`config.mk`:
```
export PLATFORM = asap7
export DESIGN_NAME = if_id_pipe_stage
export DESIGN_NICKNAME = d
export VERILOG_FILES = /design/src/rtl/if_id_pkg.sv /design/src/rtl/if_id_skid_buf.sv /design/src/rtl/if_id_pipe_stage.sv
export SDC_FILE = /design/constraint.sdc
export NUM_CORES = 1
export LEC_CHECK = 0
export BUFFER_PORTS_ARGS = -buffer_cell BUFx2_ASAP7_75t_R
export CAP_MARGIN = 20
export CORE_MARGIN = 1
export CORE_UTILIZATION = 54
export CORNER = BC
export CTS_CLUSTER_SIZE = 14
export DETAILED_ROUTE_END_ITERATION = 16
export PLACE_DENSITY = 0.95
export SKIP_LAST_GASP = 1
export SLEW_MARGIN = 20
export SYNTH_ARGS = -nofsm -noshare
export SYNTH_HDL_FRONTEND = slang
export SYNTH_SLANG_ARGS = --single-unit
```
`constraint.sdc`:
```
# times in ps, capacitances in fF
create_clock -name clk -period 470 [get_ports clk]
set_clock_uncertainty 20 [all_clocks]
set_input_delay 70.5 -clock clk [delete_from_list [all_inputs] [get_ports clk]]
set_output_delay 70.5 -clock clk [all_outputs]
set_load 0.5 [all_outputs]
```
`src/rtl/if_id_pkg.sv`:
```
// rtl/if_id_pkg.sv - shared defaults for the IF/ID pipeline stage
// Purpose : default widths and the bubble (NOP) instruction value.
// Ports   : none (package).
// Config  : IF_ID_SKID_EN selects the two-entry skid variant of the stage.
package if_id_pkg;

   localparam int          DEF_INSTR_W = 32;
   localparam int          DEF_PC_W    = 32;
   localparam int          DEF_CNT_W   = 16;
   localparam logic [31:0] DEF_NOP     = 32'h0000_0000;

endpackage

```
`src/rtl/if_id_skid_buf.sv`:
```
// rtl/if_id_skid_buf.sv - two-entry skid buffer (main + skid) for the IF/ID stage
// Purpose : holds up to two entries so the upstream ready comes from a register.
// Ports   : clk, rst (sync, active-high), i_flush,
//           i_valid/o_ready/i_data (upstream), o_valid/i_ready/o_data (downstream).
// Config  : instantiated only when IF_ID_SKID_EN is defined.
module if_id_skid_buf
   import if_id_pkg::*;
#(
   parameter int W = 64
) (
   input  logic         clk,
   input  logic         rst,
   input  logic         i_flush,
   input  logic         i_valid,
   output logic         o_ready,
   input  logic [W-1:0] i_data,
   output logic         o_valid,
   input  logic         i_ready,
   output logic [W-1:0] o_data
);

   logic         r_m_valid;
   logic [W-1:0] r_m_data;
   logic         r_s_valid;
   logic [W-1:0] r_s_data;
   logic         w_in_xfer;

   // Ready depends only on the skid register, never on i_ready.
   assign o_ready   = !rst && !r_s_valid;
   assign w_in_xfer = i_valid && o_ready;
   assign o_valid   = r_m_valid;
   assign o_data    = r_m_data;

   always_ff @(posedge clk) begin
      if (rst) begin
         r_m_valid <= 1'b0;
         r_m_data  <= '0;
         r_s_valid <= 1'b0;
         r_s_data  <= '0;
      end else if (i_flush) begin
         r_m_valid <= 1'b0;
         r_s_valid <= 1'b0;
      end else if (r_m_valid && !i_ready) begin
         // Main is blocked: a newly accepted entry parks in the skid.
         if (w_in_xfer) begin
            r_s_valid <= 1'b1;
            r_s_data  <= i_data;
         end
      end else if (r_s_valid) begin
         // Main drains: the older skid entry goes first to keep order.
         // No input can be accepted here because o_ready was low.
         r_m_valid <= 1'b1;
         r_m_data  <= r_s_data;
         r_s_valid <= 1'b0;
      end else if (w_in_xfer) begin
         r_m_valid <= 1'b1;
         r_m_data  <= i_data;
      end else begin
         r_m_valid <= 1'b0;
      end
   end

endmodule

```
`src/rtl/if_id_pipe_stage.sv`:
```
// rtl/if_id_pipe_stage.sv - IF/ID pipeline latch with valid/ready, flush and stall counter
// Purpose : carries instruction + PC+4 from fetch to decode, inserts bubbles on flush.
// Ports   : clk, rst (sync, active-high), flush,
//           in_valid/in_ready/instr_in/pc4_in (from fetch),
//           out_valid/out_ready/instr_out/pc4_out (to decode),
//           stall_cnt (saturating count of out_valid && !out_ready edges).
// Config  : IF_ID_SKID_EN adds a skid entry (registered in_ready, capacity 2);
//           undefined gives a single stage with in_ready combinational on out_ready.
module if_id_pipe_stage
   import if_id_pkg::*;
#(
   parameter int          INSTR_W   = DEF_INSTR_W,
   parameter int          PC_W      = DEF_PC_W,
   parameter int          CNT_W     = DEF_CNT_W,
   parameter logic [31:0] NOP_VALUE = DEF_NOP
) (
   input  logic               clk,
   input  logic               rst,
   input  logic               flush,
   input  logic               in_valid,
   output logic               in_ready,
   input  logic [INSTR_W-1:0] instr_in,
   input  logic [PC_W-1:0]    pc4_in,
   output logic               out_valid,
   input  logic               out_ready,
   output logic [INSTR_W-1:0] instr_out,
   output logic [PC_W-1:0]    pc4_out,
   output logic [CNT_W-1:0]   stall_cnt
);

   localparam int W = INSTR_W + PC_W;

   logic               w_valid;
   logic [W-1:0]       w_data;
   logic [INSTR_W-1:0] w_nop;
   logic [CNT_W-1:0]   r_stall_cnt;

   assign w_nop = INSTR_W'(NOP_VALUE);

`ifdef IF_ID_SKID_EN
   if_id_skid_buf #(
      .W (W)
   ) u_skid (
      .clk     (clk),
      .rst     (rst),
      .i_flush (flush),
      .i_valid (in_valid),
      .o_ready (in_ready),
      .i_data  ({instr_in, pc4_in}),
      .o_valid (w_valid),
      .i_ready (out_ready),
      .o_data  (w_data)
   );
`else
   logic         r_valid;
   logic [W-1:0] r_data;

   assign in_ready = !rst && (!r_valid || out_ready);

   always_ff @(posedge clk) begin
      if (rst) begin
         r_valid <= 1'b0;
         r_data  <= '0;
      end else if (flush) begin
         r_valid <= 1'b0;
      end else if (in_valid && in_ready) begin
         // Covers the full + consumed case: new entry replaces old, no bubble.
         r_valid <= 1'b1;
         r_data  <= {instr_in, pc4_in};
      end else if (out_ready) begin
         r_valid <= 1'b0;
      end
   end

   assign w_valid = r_valid;
   assign w_data  = r_data;
`endif

   // Bubble values are forced at the output so stale payload never leaks.
   assign out_valid = w_valid;
   assign instr_out = w_valid ? w_data[W-1:PC_W] : w_nop;
   assign pc4_out   = w_valid ? w_data[PC_W-1:0] : '0;

   // Flush deliberately does not touch the counter.
   always_ff @(posedge clk) begin
      if (rst) begin
         r_stall_cnt <= '0;
      end else if (w_valid && !out_ready && (r_stall_cnt != '1)) begin
         r_stall_cnt <= r_stall_cnt + CNT_W'(1);
      end
   end

   assign stall_cnt = r_stall_cnt;

endmodule

```
After elaboration in Yosys (flattened, before gate mapping):

Cells that the tools add are included.

* add/sub/neg operators: 1
* multipliers: 0
* divide/modulo/power cells: 0
* $lt $le $gt $ge: 0
* equality and inequality tests: 1
* shift operators: 0
* multiplexer cells: 4
* bitwise logic cells: 1
* reductions and logical operators: 11

Operator list (count)
* $mux W32: 2
* $add A16 B1 Y16 const B: 1
* $ne A16 B16 Y1 const B: 1
* $logic_and A1 B1 Y1: 4
* $logic_not A1 Y1: 3
* $mux W1: 2
* $reduce_and A2 Y1: 1
* $reduce_bool A2 Y1: 1
* $reduce_or A2 Y1: 1
* $logic_or A1 B1 Y1: 1
* $not A1 Y1: 1

* register bits: 81
* latch bits: 0
* RAM bits: 0
* memory bits (read-only): 0
* input bits: 69
* output and inout bits: 82
* word-level logic and storage cells: 21
* memories kept: 0

Longest topological paths before layout:

Gate-level depths: netlist (run 1).

* word-level depth: 5
* mapped depth: 6

Worst setup path after synthesis (run 1):

OpenSTA, ideal clock, no wires.

* path type: input to output
* from: in rst
* to: out in_ready
* data arrival time: 167.9 ps
* required time: 379.5 ps
* setup slack: 211.6 ps
* stages: 5
* buffers on the path: 3
* cell sequence: BUFx2 -> INVx1 -> BUFx2 -> BUFx2 -> AND2x2

* cells in the longest elaborated chain, start to end: 2

Ends and longest elaborated chain
* start, declared: line if_id_pipe_stage.sv:18 `input logic rst,`
* $logic_not A1 Y1: line if_id_pipe_stage.sv:58 `assign in_ready = !rst && (!r_valid || out_ready);`
* $logic_and A1 B1 Y1: line if_id_pipe_stage.sv:58
* end, declared: line if_id_pipe_stage.sv:21 `output logic in_ready,`

No other way between the ends.

Worst setup path after layout (run 1):

* from: reg r_valid (netlist: out_valid)
* to: out instr_out[5]

* cells in the longest elaborated chain, start to end: 1

Ends and longest elaborated chain
* start, declared: line if_id_pipe_stage.sv:55 `logic r_valid;`
* start signal, assigned: line if_id_pipe_stage.sv:62 `r_valid <= 1'b0;`
* start signal, assigned: line if_id_pipe_stage.sv:65 `r_valid <= 1'b0;`
* start signal, assigned: line if_id_pipe_stage.sv:68 `r_valid <= 1'b1;`
* $mux W32: line if_id_pipe_stage.sv:81 `assign instr_out = w_valid ? w_data[W-1:PC_W] : w_nop;`
* end, declared: line if_id_pipe_stage.sv:26 `output logic [INSTR_W-1:0] instr_out,`

No other way between the ends.

==> metrics list, run 1 <==
* Max-slew headroom at the worst pin: 45.8%
- The number of hold buffers added after CTS was 0.
- Worst Reg-to-Reg Cells: 5
- Clock Tree Buf Depth: 2
- Maximum fanout along the worst path: 67
* Unrepaired setup endpoints after global routing: false
- Count of endpoints failing setup in the final report: 0
- Origin of the critical flop-to-flop path: out_valid
- The synthesized netlist occupies a cell area of 51.6 um^2.
* Proportion of synthesized chip area in sequential cells: 45.8%
- Number of nets at the end of the flow: 587
- Clock tree from TritonCTS: built
- Startpoint of the worst setup timing path: out_valid
* Synthesis Warnings: 1
* Cells taking the most area after synthesis: DFFHQNx1_ASAP7_75t_R (46%), OA211x2_ASAP7_75t_R (16%), NOR2x1_ASAP7_75t_R (12%)
- Derived from the worst setup path, the maximum achievable clock frequency is 3.40 GHz.
* Wire length on M4: 148 um
* Most frequently used flop master after synthesis: DFFHQNx1_ASAP7_75t_R
- Fill cells in the final layout number 467.
- Overall die height: 11.8 um
* Gate count after technology mapping: 383
* CORE AREA: 91.9 um^2
* Capture point of the critical path: instr_out[5]
- The cell sitting at the root of the clock tree is a BUFx2_ASAP7_75t_R.
- From synthesis to final layout, the design area changed by 24.5%.
- Global routing consumed, over all layers together, 9.67% of the routing resources.
- The synthesized design contains 81 register bits.
- DFFHQNx1_ASAP7_75t_R takes more of the synthesized area than any other cell.
- Kind of path behind the tightest hold check: in -> reg
- Wire segments on M3 add up to 480 um in the final route.
- Data arrival time of the worst path: 203 ps
* Standby leakage power: 37.9 nW
* Maximum resistive drop on vdd: 2150 uV
- Diodes inserted: 0
* Share of final-layout standard cells stronger than drive strength 1: 48.6%
- Run status: finished, final reports clean
* Clock buffer count from CTS: 9
* Postcts setup bufs: 0
* Routed length on M2: 404 um
- Transition time at the pin with the least slew margin: 173 ps
- Remaining routing DRC violations: 0
- The initialized floorplan defines 35 standard-cell rows.
- Once placement completed, the tool counted placed cells totaling 577.
- The setup path with the least slack is of type reg -> out.
- The floorplan step defined a die boundary enclosing 139 um^2.
* PwrDens: 7530 nW/um^2
* H-tree depth: 3
- When the netlist entered floorplanning its net count stood at 452.
- Counting instances in the post-synthesis netlist gives the leading cell types as DFFHQNx1_ASAP7_75t_R (81), OA211x2_ASAP7_75t_R (69), NOR2x1_ASAP7_75t_R (68), NAND2x1_ASAP7_75t_R (66), BUFx2_ASAP7_75t_R (30).
* Antenna viol nets, final: 0
* Tmin final: 294 ps
- Number of clock sinks: 81
- Share of flip-flops with an asynchronous set or reset: 0%
* Final weighted congestion in routability-driven placement: 0.540
* Global-route wire length before repair: 1.76 mm
- Worst EP required: 380 ps
* Source-to-sink clock delay at the later pin of the worst-skew pair: 49 ps
* First DRT Iteration DRCs: 151
- The initial utilization of the core area, before any placement, comes to 56.2%.
- Die W: 11.8 um
- Max-slew violation count: 0
- Across all register-to-register paths, the minimum setup slack is 194 ps.
* Clock input transition at the sequential cells of the worst setup and hold paths: 31 ps
- Once layout is complete, the cells apart from fillers number 593.
* Total via count in the routed design: 3,976
- Mapped Avg Cell Area: 0.135 um^2
- The number of global-route vias before repair came to 3,788.
- The HPWL after detailed placement is 813 um.
- Port buffering added 150 buffers.
* Top-Level Pins: 151
- The most common cell in the synthesized netlist is DFFHQNx1_ASAP7_75t_R.
- Post-route setup TNS: 0 ps
- Number of max-cap violations: 0
* Crit Reg-Reg Endpoint: r_data[28]
* Worst setup SP type: flop
* Vias/cell: 6.70
- Share of the synthesized area in the top cell type: 45.8%
- The routed design has 1.11 mm of wire.
- Post-cts resize count: 0
- STA classifies the critical path endpoint as an output pin.
* Ratio of final minimum period to clock period: 62.5%
- Grt ovf: 0
* Mean routed wirelength per cell: 1.86 um
* 1st-pass router iterations: 3
- After synthesis, the netlist uses 19 different library cells.
- Final hold vios: 0
* Pin count of the biggest net entering global routing: 78
[metal layers]
metal / share of wire, % / vias up / GRT usage (%)
M5: 6.4 / 0 / 4.02
M3: 43 / 279 / 17.9
M6: 0 / 0 / 0
M1: - / 1563 / -
M4: 13 / 84 / 4.15
M2: 37 / 2050 / 21.7
M7: 0 / - / 0
[critical path, cell delays in order (launching register included)]
cell and delay (ps):
DFFHQNx2_ASAP7_75t_R 49, BUFx6f_ASAP7_75t_R 37, NOR2x1_ASAP7_75t_R 22, BUFx2_ASAP7_75t_R 19
[stage by stage]
stage / setup slack [ps] / instance area (um^2) / hold slack [ps] / total power [mW] / utilization [%]
after floorplan: 212 / 51.6 / 16.3 / 0.332 / -
after global placement: 167 / 62.9 / 18.5 / 0.349 / 68.4
after detailed placement: 162 / 62.9 / 18.8 / 0.350 / 68.4
after CTS: 173 / 64.2 / 12.9 / 0.483 / 69.9
after global routing: 174 / 64.2 / 12.4 / 0.494 / 69.9
final: 176 / 64.2 / 13.8 / 0.484 / 69.9
[how the worst min path moves through the flow]
stage / from / end / slack [ps] / cells past startpoint
finish: rst / stall_cnt[15] / 14 / 2
global route: rst / stall_cnt[15] / 12 / 2
CTS: rst / stall_cnt[15] / 13 / 2
detailed placement: stall_cnt[15] / stall_cnt[15] / 19 / 1
global placement: stall_cnt[15] / stall_cnt[15] / 19 / 1
floorplan: stall_cnt[15] / stall_cnt[15] / 16 / 1
[flip-flops by register name, summed over array words and instances (netlist names)]
register	count
out_valid	1
r_data	64
stall_cnt	16
[placed cells by master, fill, tap and decap left out, types with 3 or more instances in the layout]
master | Yosys | routed
OAI21x1_ASAP7_75t_R | 5 | 5
AND2x2_ASAP7_75t_R | 4 | 4
OA211x2_ASAP7_75t_R | 69 | 69
OR2x2_ASAP7_75t_R | 6 | 6
AND3x1_ASAP7_75t_R | 6 | 6
NOR2x1_ASAP7_75t_R | 68 | 68
DFFHQNx1_ASAP7_75t_R | 81 | 80
XNOR2x2_ASAP7_75t_R | 3 | 3
NAND2x1_ASAP7_75t_R | 66 | 66
BUFx2_ASAP7_75t_R | 30 | 159
INVx1_ASAP7_75t_R | 21 | 21
OR3x1_ASAP7_75t_R | 7 | 7
OR5x1_ASAP7_75t_R | 4 | 4
OR4x1_ASAP7_75t_R | 6 | 5
[kinds of logic after synthesis]
group / after synthesis / synth area share, %
xor gates and xnor gates: 3 / 0.933
AOI/OAI and AO/OA: 80 / 18.3
buffers and inverters: 51 / 6.02
DFF: 81 / 45.8
and+or+nand+nor: 168 / 28.9
[layout make-up]
class	count	area (um^2)	area share, %
inverter	21	0.919	1.43
clock inverter	5	0.467	0.726
tap	70	2.04	3.18
multi-input combinational	251	24.9	38.7
sequential	81	23.6	36.8
clock buffer	11	0.889	1.38
timing repair buffer	154	11.4	17.8
[power breakdown]
| part | leakage [nW] | internal [mW] | switching (mW) | total (mW) |
|---|---|---|---|---|
| Sequential | 13.3 | 0.273 | 0.00975 | 0.283 |
| Combinational | 23.7 | 0.0318 | 0.0259 | 0.0577 |
| Clock | 0.924 | 0.0443 | 0.0985 | 0.143 |
| Total | 37.9 | 0.349 | 0.134 | 0.484 |
Power figures use the tool's default switching activity.
==> run 2, diff against run 1 <==
--- a/config.mk
+++ b/config.mk
@@ -8,11 +8,11 @@
 export BUFFER_PORTS_ARGS = -buffer_cell BUFx2_ASAP7_75t_R
 export CAP_MARGIN = 20
 export CORE_MARGIN = 1
-export CORE_UTILIZATION = 54
+export CORE_UTILIZATION = 51
 export CORNER = BC
 export CTS_CLUSTER_SIZE = 14
 export DETAILED_ROUTE_END_ITERATION = 16
-export PLACE_DENSITY = 0.95
+export PLACE_DENSITY = 0.91
 export SKIP_LAST_GASP = 1
 export SLEW_MARGIN = 20
 export SYNTH_ARGS = -nofsm -noshare
==> constraint.sdc (replaced) <==
# times in ps, capacitances in fF
create_clock -name clk -period 290 [get_ports clk]
set_clock_uncertainty 20 [all_clocks]
set_input_delay 43.5 -clock clk [delete_from_list [all_inputs] [get_ports clk]]
set_output_delay 43.5 -clock clk [all_outputs]
set_load 0.5 [all_outputs]
==> run 2 against run 1 <==
Core utilization grew 3.5 points. Die area rose by 4.9%. Design area rose by 11%. Cell count is 12% higher. Count of clock-buffer cells in the layout is 3 higher. Combinational power grew 100%. First-iteration DRC count down 38%. Largest power group unchanged.
==> metrics list, run 2 (same netlist as run 1, synthesis figures left out) <==
- Combined buffer and inverter count along the critical path: 2
- The first global-routing pass estimated 2.07 mm of wire.
- H-tree depth: 3
- Part of the power in the clock network: 41.6%
- The final layout contains 659 nets.
- Worst Reg-to-Reg Cells: 5
- In this run the static leakage power is 43.7 nW.
- Maximum clock rate: 3.48 GHz
- Post-CTS timing repair inserted 0 buffers for setup.
* Clock Tree Buf Depth: 2
* CP peak stage delay: 55 ps
- Die area: 145 um^2
* Unrepaired setup endpoints after global routing: false
* Sink of the worst hold path: stall_cnt[0]
- Walking the worst path, the cells encountered are BUFx4 > NOR2x1 > BUFx2.
- For the finished layout, the period the worst path requires is 288 ps.
- TritonCTS built the clock tree.
- The register with the most flip-flops in the final layout is r_data.
* Transition time at the pin with the least slew margin: 146 ps
* Slowest cell on crit path: BUFx4_ASAP7_75t_R
- Worst EP required: 227 ps
- Max-slew violation count: 0
* Source-to-sink clock delay at the later pin of the worst-skew pair: 48 ps
* GR Util All Layers: 10.8%
- Routed length on M2: 440 um
- After clock tree synthesis, the clock-pin slew on the worst setup and hold paths is 31 ps.
- Top library cells by usage in the layout, fill and taps aside: BUFx2_ASAP7_75t_R (227), DFFHQNx1_ASAP7_75t_R (80), OA211x2_ASAP7_75t_R (69), NOR2x1_ASAP7_75t_R (68), NAND2x1_ASAP7_75t_R (66)
* Grt ovf: 0
* Crit path kind: reg -> out
- Cell internal power dissipation: 0.763 mW
- Once detail routing completed, the nets flagged for antenna violations numbered 0.
- Ratio of final minimum period to clock period: 99.2%
* First DRT Iteration DRCs: 93
- Buffers placed on the I/O ports in this run total 150.
- Total via count in the routed design: 4,253
* Number of global-route vias before repair: 4,280
- In the routed layout, each cell is associated on average with a via count of 6.38.
- Remaining routing DRC violations: 0
* Maximum resistive drop on vdd: 5270 uV
- Share of final-layout standard cells stronger than drive strength 1: 54.8%
- Across the run, the number of max-cap violations was 0.
- After floorplanning, the core was sized to cover 97.1 um^2.
- Sequential cells burn 46.6% of the power.
* Comb power frac: 11.8%
* Run status: finished, final reports clean
* Max-slew headroom at the worst pin: 54.3%
- The worst hold path was traced through 3 stages.
- Number of placed instances, taps included: 583
- Maximum fanout along the worst path: 57
* Wire length on M4: 132 um
- Kind of path behind the tightest hold check: in -> reg
- Crit Reg-Reg Endpoint: r_data[42]
- Most common cell after layout, fill and taps aside: BUFx2_ASAP7_75t_R
- The congestion estimate from routability-driven global placement came to 0.532.
- The number of failing hold endpoints at the final stage came to 0.
- Diodes inserted: 0
- In this run the most critical hold path is launched from out_ready.
- The floorplan step set the die width to 12.1 um.
- Data on the critical path arrives at its endpoint at 224 ps.
- Register-to-register path setup slack: 52 ps
- The wire-length estimate of the detail-placed layout is 856 um.
- In this run the power density over the cells is 13,800 nW/um^2.
* Switching share of power: 22.6%
- The tree is rooted in a BUFx2_ASAP7_75t_R.
- Post-Layout Cell Count: 667
- Dividing the detail-routed wire length by the instance count gives 1.90 um.
- The clock drives 81 sinks.
- Setup violations remaining at the end of the flow were counted as 0.
- Worst setup SP type: flop
* Clock buffer count from CTS: 9
* Cell family with the largest share of critical-path delay: buffers and inverters
* Overall die height: 12.1 um
- For this run, the detailed router's first-pass iteration total came to 3.
* M3 routed wirelength: 617 um
- The floorplan has 36 rows.
- For this configuration, the core starts out at a cell density of 53.1%.
* Net switching power: 0.223 mW
* Top-Level Pins: 151
- Total power of the final layout: 0.986 mW
- Pin count of the biggest net entering global routing: 58
- Kind of capture point of the worst setup path: output pin
- Final wirelength: 1.27 mm
- Origin of the critical flop-to-flop path: out_valid
- Max FFs per register: 64
- Post-route setup TNS: 0 ps
- From synthesis to final layout, the design area changed by 38.3%.
[run 2: worst max-delay path by stage]
stage / slack, ps / end / cells past startpoint / startpoint
floorplan: 71 / stall_cnt[5] / 5 / stall_cnt[2]
global placement: 59 / r_data[15] / 6 / out_ready
detailed placement: 55 / r_data[18] / 6 / out_ready
CTS: 0.2 / pc4_out[27] / 3 / out_valid
global route: 0.7 / pc4_out[27] / 3 / out_valid
finish: 2 / pc4_out[27] / 3 / out_valid
[run 2: power by group through the flow]
stage          logic [mW]  clock network (mW)  registers, mW
3_3_place_gp       0.0926                   0          0.475
4_1_cts             0.115               0.412          0.459
2_1_floorplan      0.0648                   0          0.474
6_report            0.116               0.410          0.459
3_5_place_dp       0.0946                   0          0.475
5_1_grt             0.122               0.424          0.460
[run 2: final cells by class]
type	instances	area, um^2
clock inverters	2	0.146
multi-input cells	251	24.9
well taps	72	2.10
repair buffers	226	17.0
clock buffers	14	2.64
flip-flops and latches	81	23.6
fillers	447	25.8
inverters	21	0.919
[run 2: layer usage]
layer  vias to the layer above  track usage, %  share of wire [%]
M7                           -               0                  0
M6                           0               0                  0
M5                           0            5.11                6.1
M4                          82            3.94                 10
M3                         287            21.9                 49
M2                        2177            22.1                 35
M1                        1707               -                  -
[run 2: timing repair]
action	4_1_cts	5_1_grt
hold endpoints to repair	69	0
endpoints found under the setup margin	0	56
gates resized for setup	0	1
hold buffers	68	0
[run 2: worst min-delay path: cells and delay by family]
family | cells | cell delay [ps]
compound gates | 1 | 13
buf+inv | 1 | 12
simple gates | 1 | 16
[run 2: stage by stage]
| stage | hold slack, ps | setup slack [ps] | utilization, % | cell area (um^2) |
|---|---|---|---|---|
| after global placement | 18.7 | 59.4 | 65.5 | 63.6 |
| after CTS | 2.16 | 0.178 | 73.4 | 71.3 |
| after detailed placement | 18.8 | 55.3 | 65.5 | 63.6 |
| final | 2.86 | 2.44 | 73.5 | 71.3 |
| after floorplan | 16.3 | 71.2 | - | 51.6 |
| after global routing | 0.465 | 0.714 | 73.5 | 71.3 |
==> run 3, diff against run 2 <==
--- a/config.mk
+++ b/config.mk
@@ -8,11 +8,11 @@
 export BUFFER_PORTS_ARGS = -buffer_cell BUFx2_ASAP7_75t_R
 export CAP_MARGIN = 20
 export CORE_MARGIN = 1
-export CORE_UTILIZATION = 51
+export CORE_UTILIZATION = 54
 export CORNER = BC
 export CTS_CLUSTER_SIZE = 14
 export DETAILED_ROUTE_END_ITERATION = 16
-export PLACE_DENSITY = 0.91
+export PLACE_DENSITY = 0.95
 export SKIP_LAST_GASP = 1
 export SLEW_MARGIN = 20
 export SYNTH_ARGS = -nofsm -noshare
==> constraint.sdc (replaced) <==
# times in ps, capacitances in fF
create_clock -name clk -period 360 [get_ports clk]
set_clock_uncertainty 20 [all_clocks]
set_input_delay 54 -clock clk [delete_from_list [all_inputs] [get_ports clk]]
set_output_delay 54 -clock clk [all_outputs]
set_load 0.5 [all_outputs]
==> run 3 against run 2 <==
Register-to-register slack improved by 67 ps. Sequential share of layout area rose by 2.7 points. Sequential power is 19% lower. Power fell by 26%. Worst hold slack gained 0.17 ps. Routed wire length is 7.9% lower. Critical path depth is the same. First-iteration DRC count fell by 4.3%. Highest routed layer unchanged.
==> metrics list, run 3 (same netlist as run 1, synthesis figures left out) <==
- The register with the most flip-flops in the layout has 64 of them.
- Number of max-cap violations: 0
* Post-route setup TNS: 0 ps
* GR Util All Layers: 10.0%
* Initial core utilization: 56.2%
* Antenna viol nets, final: 0
* Max-slew headroom at the worst pin: 22.3%
- The final layout contains routed wiring with a total length of 1.17 mm.
* Post-CTS Hold Fix Bufs: 1
* Postcts setup bufs: 0
- Wire length on M4: 159 um
* Post-placement worst setup slack: 107 ps
- Run status: finished, final reports clean
- Share of final-layout standard cells stronger than drive strength 1: 49.4%
- Number of nets at the end of the flow: 597
- Final weighted congestion in routability-driven placement: 0.546
- Worst EP required: 286 ps
* Total power of the final layout: 0.734 mW
- Number of global-route vias before repair: 3,894
- Standby leakage power: 39.5 nW
* Overall die height: 11.8 um
- VDD sags by at most 3570 uV.
* 1st-pass router iterations: 2
- First DRT Iteration DRCs: 89
* Kind of path behind the tightest hold check: in -> reg
* Transition time at the pin with the least slew margin: 249 ps
- Worst setup SP type: flop
- The library cells used most frequently in the layout, excluding fill and tap cells, are BUFx2_ASAP7_75t_R (168), DFFHQNx1_ASAP7_75t_R (80), OA211x2_ASAP7_75t_R (69), NOR2x1_ASAP7_75t_R (68), NAND2x1_ASAP7_75t_R (66).
- The repair_antennas step left the layout with diodes totalling 0.
* Half-perimeter wire length after detailed placement: 849 um
- The max-slew violation total from the final report came to 0.
* Count of endpoints failing setup in the final report: 0
- In this run, post-CTS repair resized a total of 0 instances.
* Register with the most flip-flops: r_data
- Data arrival time of the worst path: 248 ps
* H-tree depth: 3
- Maximum fanout along the worst path: 66
* Number of clock sinks: 81
* Vias/cell: 6.72
* Routed length on M2: 383 um
- The initialized floorplan defines 35 standard-cell rows.
* Crit path kind: reg -> out
- The count of buffers added on input and output ports is 150.
- Kind of capture point of the worst setup path: output pin
* Crit path setup slack, layout: 37.6 ps
- Unrepaired setup endpoints after global routing: false
- The clock passes through at most 2 buffers.
- WHS: 3.03 ps
* Clock tree from TritonCTS: built
* Die area: 139 um^2
- Ratio of final minimum period to clock period: 89.5%
- The number of failing hold endpoints at the final stage was 0.
- Clock-pin slew was measured on the worst setup and hold paths at 32 ps.
- CORE AREA: 91.9 um^2
- The number of clock buffers added by TritonCTS is 9.
- The first global-routing pass estimated 1.81 mm of wire.
- Source-to-sink clock delay at the later pin of the worst-skew pair: 48 ps
* M3 routed wirelength: 549 um
* Area overhead of the layout relative to synthesis: 27.8%
- Static timing analysis puts the maximum clock frequency at 3.10 GHz.
- During I/O placement, the number of pins put on the boundary was 151.
- Most common cell after layout, fill and taps aside: BUFx2_ASAP7_75t_R
- Entering global routing, the biggest net connects 71 pins.
* Grt ovf: 0
* Total via count in the routed design: 4,046
- In this run the power density over the cells is 11,100 nW/um^2.
- Die W: 11.8 um
- Subtracting the final worst setup slack from the clock period gives 322 ps.
* Mean routed wirelength per cell: 1.94 um
- Library cell used as clock root buffer: BUFx2_ASAP7_75t_R
- Remaining routing DRC violations: 0
==> run 3: changes by cell type in the layout (fill, tap and decap cells not counted), sizes merged <==
cell and delta:
BUF -62, INV -1
==> run 3: worst max-delay path, cell delays in order (launching register included) <==
cell	delay [ps]
DFFHQNx2_ASAP7_75t_R	50
BUFx6f_ASAP7_75t_R	21
NOR2x1_ASAP7_75t_R	29
BUFx2_ASAP7_75t_R	22
==> run 3: per-stage QoR <==
stage          utilization [%]  std cells  instance area, um^2
5_1_grt                   71.8        602                 65.9
3_5_place_dp              68.5        578                 63.0
4_1_cts                   71.1        594                 65.3
3_3_place_gp              68.5        578                 63.0
2_1_floorplan                -        383                 51.6
6_report                  71.8        602                 65.9
==> run 3: worst paths after layout <==
path	startpoint	cells past startpoint	slack (ps)	to
setup / recovery	out_valid	3	38	instr_out[16]
hold / removal	instr_in[9]	2	3	r_data[41]
setup reg to reg	out_valid	5	119	r_data[37]
hold reg to reg	stall_cnt[15]	1	21	stall_cnt[15]
==> run 3: area by class of cell <==
type | count | area (um^2)
Clock buffer | 14 | 2.23
Tap cell | 70 | 2.04
Inverter | 21 | 0.919
Fill cell | 470 | 25.9
Multi-Input combinational cell | 251 | 24.9
Timing Repair Buffer | 164 | 12.1
Clock inverter | 1 | 0.0729
Sequential cell | 81 | 23.6
==> run 3: layer usage <==
metal	vias up	GRT usage, %	share of wire (%)
M7	-	0	0
M6	0	0	0
M5	0	3.99	6.4
M4	86	4.21	14
M3	305	19.6	47
M2	2073	21.3	33
M1	1582	-	-
==> run 3: where the power goes <==
| part | switching, mW | total, mW | internal [mW] |
|---|---|---|---|
| sequential | 0.0130 | 0.370 | 0.357 |
| clock | 0.121 | 0.286 | 0.165 |
| combinational | 0.0346 | 0.0783 | 0.0436 |
| total | 0.169 | 0.734 | 0.566 |
